==> src/rtl/ex_mem_stage_pkg.sv <==
// Shared definitions for the execute-to-memory pipeline stage.
// Latency: n/a (constants and types only).
// Backpressure: n/a.
package ex_mem_stage_pkg;

    // Encoding of the in_sel result-select field.
    localparam logic [1:0] SEL_ALU  = 2'b00;
    localparam logic [1:0] SEL_SHT  = 2'b01;
    localparam logic [1:0] SEL_LINK = 2'b10;
    localparam logic [1:0] SEL_ZERO = 2'b11;

    // Datapath width of the canonical payload layout below.
    localparam int PL_DW = 32;

    // Stage payload, most significant field first. The top packs a flat
    // vector in this exact field order for any DW, so the skid buffer stays
    // width-generic.
    typedef struct packed {
        logic [PL_DW-1:0] res;
        logic [4:0]       rd;
        logic             reg_we;
        logic             mem_re;
        logic             mem_we;
        logic [PL_DW-1:0] store_data;
    } ex_mem_pl_t;

    // Width of the packed payload for a given datapath width.
    function automatic int pl_width(input int dw);
        return 2 * dw + 8;
    endfunction

endpackage

==> src/rtl/ex_mem_skid.sv <==
// Generic two-entry skid buffer (head drives output, skid catches overflow).
// Latency: 1 cycle from accept to out_valid when empty.
// Backpressure: in_ready = !skid_valid from registered state; no comb path from out_ready.
module ex_mem_skid
    import ex_mem_stage_pkg::*;
#(
    parameter int W = 8
) (
    input  logic         clk,
    input  logic         rst_n,
    input  logic         flush,
    input  logic         in_valid,
    output logic         in_ready,
    input  logic [W-1:0] in_data,
    output logic         out_valid,
    input  logic         out_ready,
    output logic [W-1:0] out_data
);

    typedef enum logic [1:0] {
        EMPTY = 2'd0,
        ONE   = 2'd1,
        FULL  = 2'd2
    } state_t;

    state_t       state;
    state_t       state_nxt;
    logic [W-1:0] head;
    logic [W-1:0] skid;
    logic         accept;
    logic         pop;
    logic         load_head_in;
    logic         load_skid_in;
    logic         load_head_skid;

    // Handshake flags come purely from the state register.
    assign in_ready  = (state != FULL);
    assign out_valid = (state != EMPTY);
    assign out_data  = head;
    assign accept    = in_valid & in_ready;
    assign pop       = out_valid & out_ready;

    // Next-state and payload-steering decode; flush overrides everything.
    always_comb begin
        state_nxt      = state;
        load_head_in   = 1'b0;
        load_skid_in   = 1'b0;
        load_head_skid = 1'b0;
        case (state)
            EMPTY: begin
                if (accept) begin
                    state_nxt    = ONE;
                    load_head_in = 1'b1;
                end
            end
            ONE: begin
                if (pop && accept) begin
                    load_head_in = 1'b1;
                end else if (pop) begin
                    state_nxt = EMPTY;
                end else if (accept) begin
                    state_nxt    = FULL;
                    load_skid_in = 1'b1;
                end
            end
            FULL: begin
                if (pop) begin
                    state_nxt      = ONE;
                    load_head_skid = 1'b1;
                end
            end
            default: state_nxt = EMPTY;
        endcase
        if (flush) begin
            state_nxt      = EMPTY;
            load_head_in   = 1'b0;
            load_skid_in   = 1'b0;
            load_head_skid = 1'b0;
        end
    end

    // State register; reset drops every held beat without needing a clock.
    always_ff @(posedge clk or negedge rst_n) begin
        if (!rst_n) begin
            state <= EMPTY;
        end else begin
            state <= state_nxt;
        end
    end

    // Payload registers; head only changes on a load so it is stable under stall.
    always_ff @(posedge clk or negedge rst_n) begin
        if (!rst_n) begin
            head <= '0;
            skid <= '0;
        end else begin
            if (load_head_in) begin
                head <= in_data;
            end else if (load_head_skid) begin
                head <= skid;
            end
            if (load_skid_in) begin
                skid <= in_data;
            end
        end
    end

endmodule

==> src/rtl/ex_mem_stage.sv <==
// EX/MEM pipeline register: result select, rd0 write gating, optional forwarding (EX_MEM_FWD_EN).
// Latency: 1 cycle accept to out_valid when empty; two-entry skid absorbs one stall beat.
// Backpressure: in_ready drops only when both entries are held; registered, no path from out_ready.
module ex_mem_stage
    import ex_mem_stage_pkg::*;
#(
    parameter int DW = 32
) (
    input  logic          clk,
    input  logic          rst_n,
    input  logic          flush,
    input  logic          in_valid,
    output logic          in_ready,
    input  logic [1:0]    in_sel,
    input  logic [DW-1:0] alu_res,
    input  logic [DW-1:0] sht_res,
    input  logic [DW-1:0] link_addr,
    input  logic [4:0]    rd,
    input  logic          reg_we,
    input  logic          mem_re,
    input  logic          mem_we,
    input  logic [DW-1:0] store_data,
    output logic          out_valid,
    input  logic          out_ready,
    output logic [DW-1:0] out_res,
    output logic [4:0]    out_rd,
    output logic          out_reg_we,
    output logic          out_mem_re,
    output logic          out_mem_we,
    output logic [DW-1:0] out_store_data
`ifdef EX_MEM_FWD_EN
    ,
    output logic          fwd_valid,
    output logic [4:0]    fwd_rd,
    output logic [DW-1:0] fwd_data,
    output logic          fwd_load_hazard
`endif
);

    localparam int PW = pl_width(DW);

    logic [DW-1:0] sel_res;
    logic          reg_we_eff;
    logic [PW-1:0] pl_in;
    logic [PW-1:0] pl_out;

    // Pick the stage result; the zero select exists for ops with no writeback value.
    always_comb begin
        sel_res = '0;
        case (in_sel)
            SEL_ALU:  sel_res = alu_res;
            SEL_SHT:  sel_res = sht_res;
            SEL_LINK: sel_res = link_addr;
            SEL_ZERO: sel_res = '0;
            default:  sel_res = '0;
        endcase
    end

    // x0 is hardwired zero, so a write to it is dropped at capture.
    assign reg_we_eff = reg_we & (rd != 5'd0);

    assign pl_in = {sel_res, rd, reg_we_eff, mem_re, mem_we, store_data};

    ex_mem_skid #(
        .W (PW)
    ) u_skid (
        .clk       (clk),
        .rst_n     (rst_n),
        .flush     (flush),
        .in_valid  (in_valid),
        .in_ready  (in_ready),
        .in_data   (pl_in),
        .out_valid (out_valid),
        .out_ready (out_ready),
        .out_data  (pl_out)
    );

    assign {out_res, out_rd, out_reg_we, out_mem_re, out_mem_we, out_store_data} = pl_out;

`ifdef EX_MEM_FWD_EN
    // Loads have no data yet at this stage, so they raise a hazard instead of forwarding.
    assign fwd_valid       = out_valid & out_reg_we & ~out_mem_re;
    assign fwd_rd          = out_rd;
    assign fwd_data        = out_res;
    assign fwd_load_hazard = out_valid & out_mem_re & (out_rd != 5'd0);
`endif

endmodule

==> config.mk <==
export PLATFORM = ihp-sg13g2
export DESIGN_NAME = ex_mem_stage
export DESIGN_NICKNAME = d
export VERILOG_FILES = /design/src/rtl/ex_mem_stage_pkg.sv /design/src/rtl/ex_mem_skid.sv /design/src/rtl/ex_mem_stage.sv
export SDC_FILE = /design/constraint.sdc
export NUM_CORES = 1
export LEC_CHECK = 0
export CORE_MARGIN = 18
export CORE_UTILIZATION = 50
export CTS_CLUSTER_DIAMETER = 80
export CTS_CLUSTER_SIZE = 8
export DETAILED_ROUTE_END_ITERATION = 7
export DONT_BUFFER_PORTS = 1
export GPL_ROUTABILITY_DRIVEN = 1
export PLACE_DENSITY_LB_ADDON = 0.3
export SYNTH_ARGS = -nofsm -noshare
export SYNTH_HDL_FRONTEND = slang
export SYNTH_SLANG_ARGS = --single-unit
==> constraint.sdc <==
create_clock -name clk -period 2.3 [get_ports clk]
set_input_delay 0.46 -clock clk [delete_from_list [all_inputs] [get_ports clk]]
set_output_delay 0.46 -clock clk [all_outputs]
set_load 0.02 [all_outputs]
==> flow_summary.json, run 1 <==
{
  "status": "complete, but fails checks",
  "violations": "max-fanout violations",
  "diodes": 0,
  "synth_cell_types": 24,
  "rsz0062_at_grt": "false",
  "final_antenna_net_count": 0,
  "fmax_ghz": 0.6479,
  "pwr-share-seq_pct": 56.4,
  "leakagePower_nw": 757.1,
  "finalSetupViolCount": 0,
  "grt_pass1_vias": 5235,
  "final_cell_count_no_fill": 723,
  "drtIter0Drc": 256,
  "dp.cells": 660,
  "ir_worst_vdd_mv": 5.191,
  "seq_area_frac_synth_pct": 57.73,
  "ioPinCount": 217,
  "syn_area_sq_um": 12390,
  "initial_core_util_pct": 50.94,
  "core_area_sq_um": 24330,
  "p_clk_share_pct": 37.3,
  "design_area_sq_um": 13840,
  "track_usage_pct": 8.839,
  "p_int_mw": 6.485,
  "slew-limit-headroom_pct": 86.97,
  "slew_violations": 0,
  "wl_metal3_microns": 11450,
  "grt_max_degree": 147,
  "nets": 854,
  "wl_metal2_microns": 12900,
  "cts.sinks": 146,
  "worstPathArrival_ns": 1.08,
  "cp_slowest_cell": "dfrbpq_1",
  "cts_tree": "built",
  "multi_input_area_sq_um": 4173,
  "area_growth_pct": 11.65,
  "gp_congestion": 0.6087,
  "n_fill_cell": 1237,
  "num_rows": 41,
  "critPathBufInv": 2,
  "routed_wl_microns": 24850,
  "synth.most_common_cell": "dfrbpq_1",
  "tns_ns": 0,
  "postCtsHoldBufs": 0,
  "clock_latency_ns": 0.37,
  "p_sw_mw": 1.467,
  "critPathLaunch": "u_skid.state[1]$_DFFE_PN0P_",
  "syn_avg_cell_area_sq_um": 19.21,
  "htreeDepth": 5,
  "first_pass_iters": 4,
  "dpl_cell_area_sq_um": 12260,
  "die_x_microns": 193.4,
  "worstPathMaxFanout": 8,
  "cap_violations": 0,
  "ys_top_cells_by_area": "dfrbpq_1 (58%), mux2_1 (10%), a22oi_1 (8.9%), o21ai_1 (7.8%), inv_1 (3.2%)",
  "cts_buffers": 49,
  "grt_overflow": 0,
  "grt_pass1_wl_microns": 37440,
  "holdCritPathClass": "in -> reg",
  "nWellTaps": 0,
  "worst_pin_slew_ns": 0.3268,
  "finClkSkew_ns": 0.003549,
  "synth.ff_latch_count": 146,
  "utilization_pct": 56.88,
  "power_mw": 7.953,
  "post_cts.repair.setup_buffers": 0,
  "synth_area_leader_cell": "dfrbpq_1",
  "drv_fanout": 1,
  "p_per_area_nw_per_um2": 574.8,
  "port_buffers": 0,
  "synth_top_area_share_pct": 57.73,
  "synth_warnings": 1,
  "clock-root-buffer": "buf_8",
  "drive_above_1_share_pct": 8.299,
  "die-height_microns": 193.4,
  "critical_path_class": "reg -> out",
  "cts_max_path_buffers": 3,
  "highest_layer": "Metal4",
  "synthCells": 645,
  "combPwrFrac_pct": 6.4,
  "worstPathRequired_ns": 1.84,
  "dieArea_sq_um": 37420,
  "reg2reg_from": "u_skid.state[1]$_DFFE_PN0P_",
  "antenna_found_initial": 0,
  "cp-start-kind": "flop",
  "synth_flop_cell": "dfrbpq_1",
  "min_period_over_period_pct": 67.11,
  "cp-end-kind": "output port",
  "crit_chain": "nor2b_2, buf_1, inv_1",
  "dp.final_hpwl_microns": 18870,
  "drc": 0,
  "hold_start": "flush",
  "final.min_clock_period_ns": 1.543,
  "viasPerCell": 7.014,
  "clkSlewWorstSetupHoldPaths_ns": 0.02,
  "routedWlPerCell_microns": 34.37,
  "cts_resized": 0,
  "cp_top_family": "buffers and inverters",
  "vias": 5071,
  "synth_nets": 788,
  "netSwitchingFraction_pct": 18.45,
  "wl_metal4_microns": 505,
  "slowest_delay_ns": 0.22,
  "hold_viol": 0,
  "ys_top_cells_by_count": "dfrbpq_1 (146), o21ai_1 (107), a22oi_1 (102), inv_1 (72), mux2_1 (71)",
  "ff_latch_area_sq_um": 7152
}
[cells in the final DEF, fill, tap and decap left out]
cell type / n
a21o_1: 2
a21oi_1: 34
a22oi_1: 102
and2_1: 1
buf_1: 64
buf_16: 16
buf_2: 5
buf_4: 2
buf_8: 33
dfrbpq_1: 146
inv_1: 86
mux2_1: 71
nand2_1: 34
nand2b_1: 3
nand3_1: 2
nand3b_1: 2
nor2_1: 1
nor2b_1: 3
nor2b_2: 2
nor3_1: 1
nor3_2: 2
o21ai_1: 107
or2_1: 3
or4_1: 1
[area by class of cell]
cell class	instances	share of cell area, %
inverter	72	2.832
sequential	146	51.69
multi-input combinational	371	30.16
timing repair buffer	71	3.895
clock buffer	49	10.87
clock inverter	14	0.5507
[sequential cells by signal, summed over array words and instances (netlist names)]
| name | flops |
|---|---|
| u_skid.out_data | 72 |
| u_skid.skid | 72 |
| u_skid.state | 2 |
[per-layer routing]
metal,global-route usage [%],up-vias
Metal2,21.63,2408
Metal5,0,-
Metal3,14.43,107
Metal1,-,2556
Metal4,0.03586,0
[worst reg2reg max path, stage by stage (launching register included)]
cell and delay, ns:
dfrbpq_1 0.21, nand2b_1 0.14, nor3_2 0.25, or2_1 0.25, buf_1 0.18, buf_1 0.20, o21ai_1 0.10
[power groups by stage]
stage	clock, mW	combinational (mW)	sequential, mW
finish	2.96	0.508	4.48
global route	3.12	0.576	4.53
CTS	2.99	0.508	4.50
detailed placement	0	0.501	4.52
global placement	0	0.483	4.51
floorplan	0	0.437	4.42
[metrics by stage]
stage,hold WS (ns),worst slack (ns)
after floorplan,0.2626,0.9868
after global placement,0.2716,0.7057
after detailed placement,0.2767,0.6475
after CTS,0.1346,0.6999
after global routing,0.1213,0.6268
final,0.1489,0.7565
[final timing paths]
check                                                  end  cells past startpoint  slack, ns
setup reg to reg           u_skid.out_data[36]$_DFFE_PN0P_                      6       0.85
min in group asynchronous  u_skid.out_data[62]$_DFFE_PN0P_                      0       0.22
hold reg to reg                u_skid.skid[67]$_DFFE_PN0P_                      2       0.28
max in group asynchronous      u_skid.skid[11]$_DFFE_PN0P_                      0       1.99
hold / removal                 u_skid.state[0]$_DFFE_PN0P_                      1       0.15
setup / recovery                                  in_ready                      3       0.76
[cell families (layout without fill, tap and decap cells)]
| kind of cell | after synthesis | in the layout | synth area share, % |
|---|---|---|---|
| AO/OA/AOI/OAI | 245 | 245 | 19.46 |
| buffers and inverters | 128 | 206 | 8.612 |
| flip-flops | 146 | 146 | 57.73 |
| multiplexers | 71 | 71 | 10.40 |
| AND/OR/NAND/NOR | 55 | 55 | 3.793 |
Power figures use the tool's default switching activity.
==> run 2, diff against run 1 <==
- clock period: 2.3 -> 1.3 ns (I/O delays scaled with it)
==> flow_summary.json, run 2 (synthesized netlist as in run 1, its figures left out) <==
{
  "status": "complete, but fails checks",
  "violations": "max-fanout violations",
  "fin_ws_ns": 0.1150,
  "grt_pass1_vias": 5325,
  "cp-end-kind": "flop",
  "routedWlPerCell_microns": 34.68,
  "design_area_sq_um": 14570,
  "diodes": 0,
  "worst_pin_slew_ns": 0.2950,
  "n_fill_cell": 1219,
  "drv_fanout": 1,
  "area_growth_pct": 17.58,
  "multi_input_area_sq_um": 4179,
  "htreeDepth": 5,
  "initial_core_util_pct": 50.94,
  "utilization_pct": 59.90,
  "port_buffers": 0,
  "clock_latency_ns": 0.38,
  "critical_path_class": "reg -> reg",
  "cp_top_family": "buffers and inverters",
  "ff_latch_area_sq_um": 7154,
  "cts.sinks": 146,
  "dpl_cell_area_sq_um": 12430,
  "cap_violations": 0,
  "core_area_sq_um": 24330,
  "clock-root-buffer": "buf_8",
  "p_per_area_nw_per_um2": 977.5,
  "r2r_slack_ns": 0.12,
  "cts_max_path_buffers": 3,
  "holdCritPathClass": "in -> async",
  "antenna_found_initial": 0,
  "final.min_clock_period_ns": 1.185,
  "wl_metal3_microns": 12070,
  "cp_slowest_cell": "dfrbpq_1",
  "worstPathRequired_ns": 1.54,
  "cts_tree": "built",
  "wl_metal2_microns": 13900,
  "routed_wl_microns": 26320,
  "wl_metal4_microns": 354,
  "critPathBufInv": 2,
  "cp-start-kind": "flop",
  "drive_above_1_share_pct": 12.38,
  "hold_viol": 0,
  "fmax_ghz": 0.8439,
  "track_usage_pct": 8.918,
  "die-height_microns": 193.4,
  "place_worst_setup_slack_ns": 0.07405,
  "final_cell_mix": "dfrbpq_1 (145), o21ai_1 (107), a22oi_1 (102)",
  "rsz0062_at_grt": "false",
  "whs_ns": 0.01312,
  "clkSlewWorstSetupHoldPaths_ns": 0.03,
  "min_period_over_period_pct": 91.15,
  "grt_max_degree": 147,
  "leakagePower_nw": 724.2,
  "gp_congestion": 0.6103,
  "first_pass_iters": 6,
  "viasPerCell": 6.874,
  "nets": 890,
  "die_x_microns": 193.4,
  "drtIter0Drc": 281,
  "power_mw": 14.24,
  "ir_worst_vdd_mv": 7.519,
  "slew-limit-headroom_pct": 88.23,
  "tns_ns": 0,
  "vias": 5217,
  "grt_overflow": 0,
  "finClkSkew_ns": 0.01294,
  "mostFrequentLayoutCell": "dfrbpq_1",
  "slew_violations": 0,
  "finalSetupViolCount": 0,
  "dp.final_hpwl_microns": 18670,
  "nWellTaps": 0,
  "dp.cells": 664,
  "drc": 0,
  "grt_pass1_wl_microns": 38010,
  "dieArea_sq_um": 37420,
  "crit_chain": "nor2b_1, nor3_2, buf_2, buf_1, a22oi_1, o21ai_1",
  "num_rows": 41,
  "worstPathMaxFanout": 8,
  "slowest_delay_ns": 0.23,
  "cts_buffers": 49,
  "ioPinCount": 217,
  "worstPathArrival_ns": 1.42,
  "final_cell_count_no_fill": 759,
  "final_antenna_net_count": 0
}
-- run 2: cell types whose count changed in the layout (fill, tap and decap cells not counted), moves of 6 or more --
cell / previous run / this run
buf_2: 5 / 23
dlygate4sd3_1: 0 / 32
buf_4: 2 / 8
buf_8: 33 / 39
buf_1: 64 / 38
-- run 2: power by group --
| group | switching [mW] | internal, mW |
|---|---|---|
| Combinational | 0.464 | 0.534 |
| Clock | 1.62 | 3.68 |
| Sequential | 0.609 | 7.33 |
| Total | 2.70 | 11.5 |
-- run 2: routing by layer --
metal	up-vias	track usage [%]	share of wire (%)
Metal2	2497	21.48	53
Metal1	2634	-	-
Metal3	84	14.86	46
Metal4	2	0	1.3
Metal5	-	0	0.015
-- run 2: repair_timing --
action / 4_1_cts / 5_1_grt
endpoints found under the setup margin: 1 / 29
hold buffers: 9 / 23
setup buffers: 0 / 0
gates resized for setup: 2 / 10
hold endpoints to repair: 9 / 29
-- run 2: worst reg2reg max path, stage delays in order (launching register included) --
cell	delay [ns]
dfrbpq_1	0.23
nor2b_1	0.12
nor3_2	0.12
buf_2	0.16
buf_1	0.20
a22oi_1	0.15
o21ai_1	0.07
-- run 2: worst paths after layout --
path	end	start	cells past startpoint
max reg2reg	u_skid.out_data[19]$_DFFE_PN0P_	u_skid.state[0]$_DFFE_PN0P_	6
max	u_skid.out_data[19]$_DFFE_PN0P_	u_skid.state[0]$_DFFE_PN0P_	6
max in group asynchronous	u_skid.skid[11]$_DFFE_PN0P_	rst_n	0
min	u_skid.skid[64]$_DFFE_PN0P_	rst_n	0
min reg2reg	u_skid.skid[41]$_DFFE_PN0P_	u_skid.skid[41]$_DFFE_PN0P_	2
min in group clk	u_skid.skid[7]$_DFFE_PN0P_	store_data[7]	1
-- run 2: layout make-up --
type	count	share of cell area (%)
sequential	146	49.10
multi-input combinational	371	28.68
clock buffer	49	10.32
timing repair buffer	107	8.679
inverter	72	2.702
clock inverter	14	0.5230
==> run 3, diff against run 2 <==
- CORE_UTILIZATION: 50 -> 56
==> flow_summary.json, run 3 (synthesized netlist as in run 1, its figures left out) <==
{
  "routedWlPerCell_microns": 33.60,
  "cp-end-kind": "output port",
  "worst_pin_slew_ns": 0.1941,
  "die-height_microns": 184.8,
  "finalSetupViolCount": 0,
  "antenna_found_initial": 0,
  "worstPathRequired_ns": 1.04,
  "cp_top_family": "buffers and inverters",
  "leakagePower_nw": 581.5,
  "fmax_ghz": 0.8078,
  "critical_path_class": "reg -> out",
  "track_usage_pct": 9.783,
  "clock-root-buffer": "buf_8",
  "min_period_over_period_pct": 95.23,
  "n_fill_cell": 996,
  "worstPathMaxFanout": 7,
  "routed_wl_microns": 25640,
  "clkSlewWorstSetupHoldPaths_ns": 0.02,
  "drv_fanout": 1,
  "core_area_sq_um": 21870,
  "whs_ns": -0.002011,
  "cap_violations": 0,
  "slowest_delay_ns": 0.21,
  "drc": 0,
  "ir_worst_vdd_mv": 9.704,
  "area_growth_pct": 16.54,
  "num_rows": 39,
  "status": "complete, but fails checks",
  "diodes": 0,
  "cts_buffers": 49,
  "utilization_pct": 66.05,
  "port_buffers": 0,
  "final_antenna_net_count": 0,
  "p_per_area_nw_per_um2": 979.9,
  "dp.final_hpwl_microns": 18930,
  "nets": 894,
  "grt_max_degree": 147,
  "crit_chain": "nor2b_2, buf_8, buf_4, inv_2",
  "grt_pass1_wl_microns": 37890,
  "multi_input_area_sq_um": 4175,
  "worstPathArrival_ns": 0.98,
  "slew-limit-headroom_pct": 92.26,
  "mostFrequentLayoutCell": "dfrbpq_1",
  "tns_ns": 0,
  "die_x_microns": 184.8,
  "first_pass_iters": 5,
  "ioPinCount": 217,
  "viasPerCell": 6.742,
  "hold_viol": 1,
  "initial_core_util_pct": 56.68,
  "nWellTaps": 0,
  "violations": "negative hold slack, max-fanout violations",
  "holdCritPathClass": "in -> async",
  "final_cell_mix": "dfrbpq_1 (145), o21ai_1 (107), a22oi_1 (102)",
  "clock_latency_ns": 0.37,
  "drive_above_1_share_pct": 10.62,
  "final.min_clock_period_ns": 1.238,
  "finClkSkew_ns": 0.007348,
  "grt_overflow": 0,
  "cts_tree": "built",
  "critPathBufInv": 3,
  "cts.sinks": 146,
  "cts_max_path_buffers": 3,
  "grt_pass1_vias": 5219,
  "cp_slowest_cell": "dfrbpq_2",
  "power_mw": 14.15,
  "place_worst_setup_slack_ns": 0.06364,
  "fin_ws_ns": 0.06206,
  "htreeDepth": 5,
  "drtIter0Drc": 369,
  "cp-start-kind": "flop",
  "slew_violations": 0,
  "dieArea_sq_um": 34140,
  "gp_congestion": 0.6152,
  "vias": 5144,
  "ff_latch_area_sq_um": 7154,
  "rsz0062_at_grt": "true"
}
## run 3: changes by cell type in the layout (fill, tap and decap cells not counted), sizes merged
cell         previous run  this run
buf                   124       135
dlygate4sd3            32        25
## run 3: stage by stage
step | area [sq um] | cells
2_1_floorplan | 12390 | 645
3_3_place_gp | 12400 | 674
3_5_place_dp | 12400 | 674
4_1_cts | 14070 | 742
5_1_grt | 14440 | 763
6_report | 14440 | 763
## run 3: repair_timing
item,in CTS,in global routing
endpoints found under the setup margin,1,19
hold buffers,4,21
hold endpoints to repair,4,21
resized for setup,5,10
setup buffers,1,0
pin swaps,0,0
## run 3: layout make-up
cell class / instances / share of cell area (%)
clock inverter: 14 / 0.5276
sequential: 146 / 49.54
timing repair buffer: 111 / 7.889
multi-input combinational: 371 / 28.91
inverter: 72 / 2.726
clock buffer: 49 / 10.41
## run 3: report_power, final
part / total (mW) / switching [mW] / internal, mW
sequential: 7.95 / 0.611 / 7.34
combinational: 0.978 / 0.462 / 0.516
clock: 5.23 / 1.55 / 3.68
total: 14.2 / 2.62 / 11.5
## run 3: worst paths after layout
path	endpoint	cells past startpoint	slack, ns	from
setup / recovery	in_ready	4	0.06	u_skid.state[1]$_DFFE_PN0P_
hold / removal	u_skid.skid[63]$_DFFE_PN0P_	0	-0.002	rst_n
setup reg to reg	u_skid.out_data[39]$_DFFE_PN0P_	6	0.10	u_skid.state[1]$_DFFE_PN0P_
hold reg to reg	u_skid.skid[42]$_DFFE_PN0P_	2	0.28	u_skid.skid[42]$_DFFE_PN0P_
max in group asynchronous	u_skid.out_data[44]$_DFFE_PN0P_	0	1.19	rst_n
min in group clk	u_skid.skid[13]$_DFFE_PN0P_	1	0.02	store_data[13]
## run 3: routing by layer
metal / share of wire [%] / up-vias / track usage, % / wire length, microns
Metal5: 0 / - / 0 / 0
Metal1: - / 2637 / - / -
Metal2: 52 / 2403 / 24.17 / 13400
Metal4: 1.9 / 0 / 0 / 484
Metal3: 46 / 104 / 15.86 / 11750
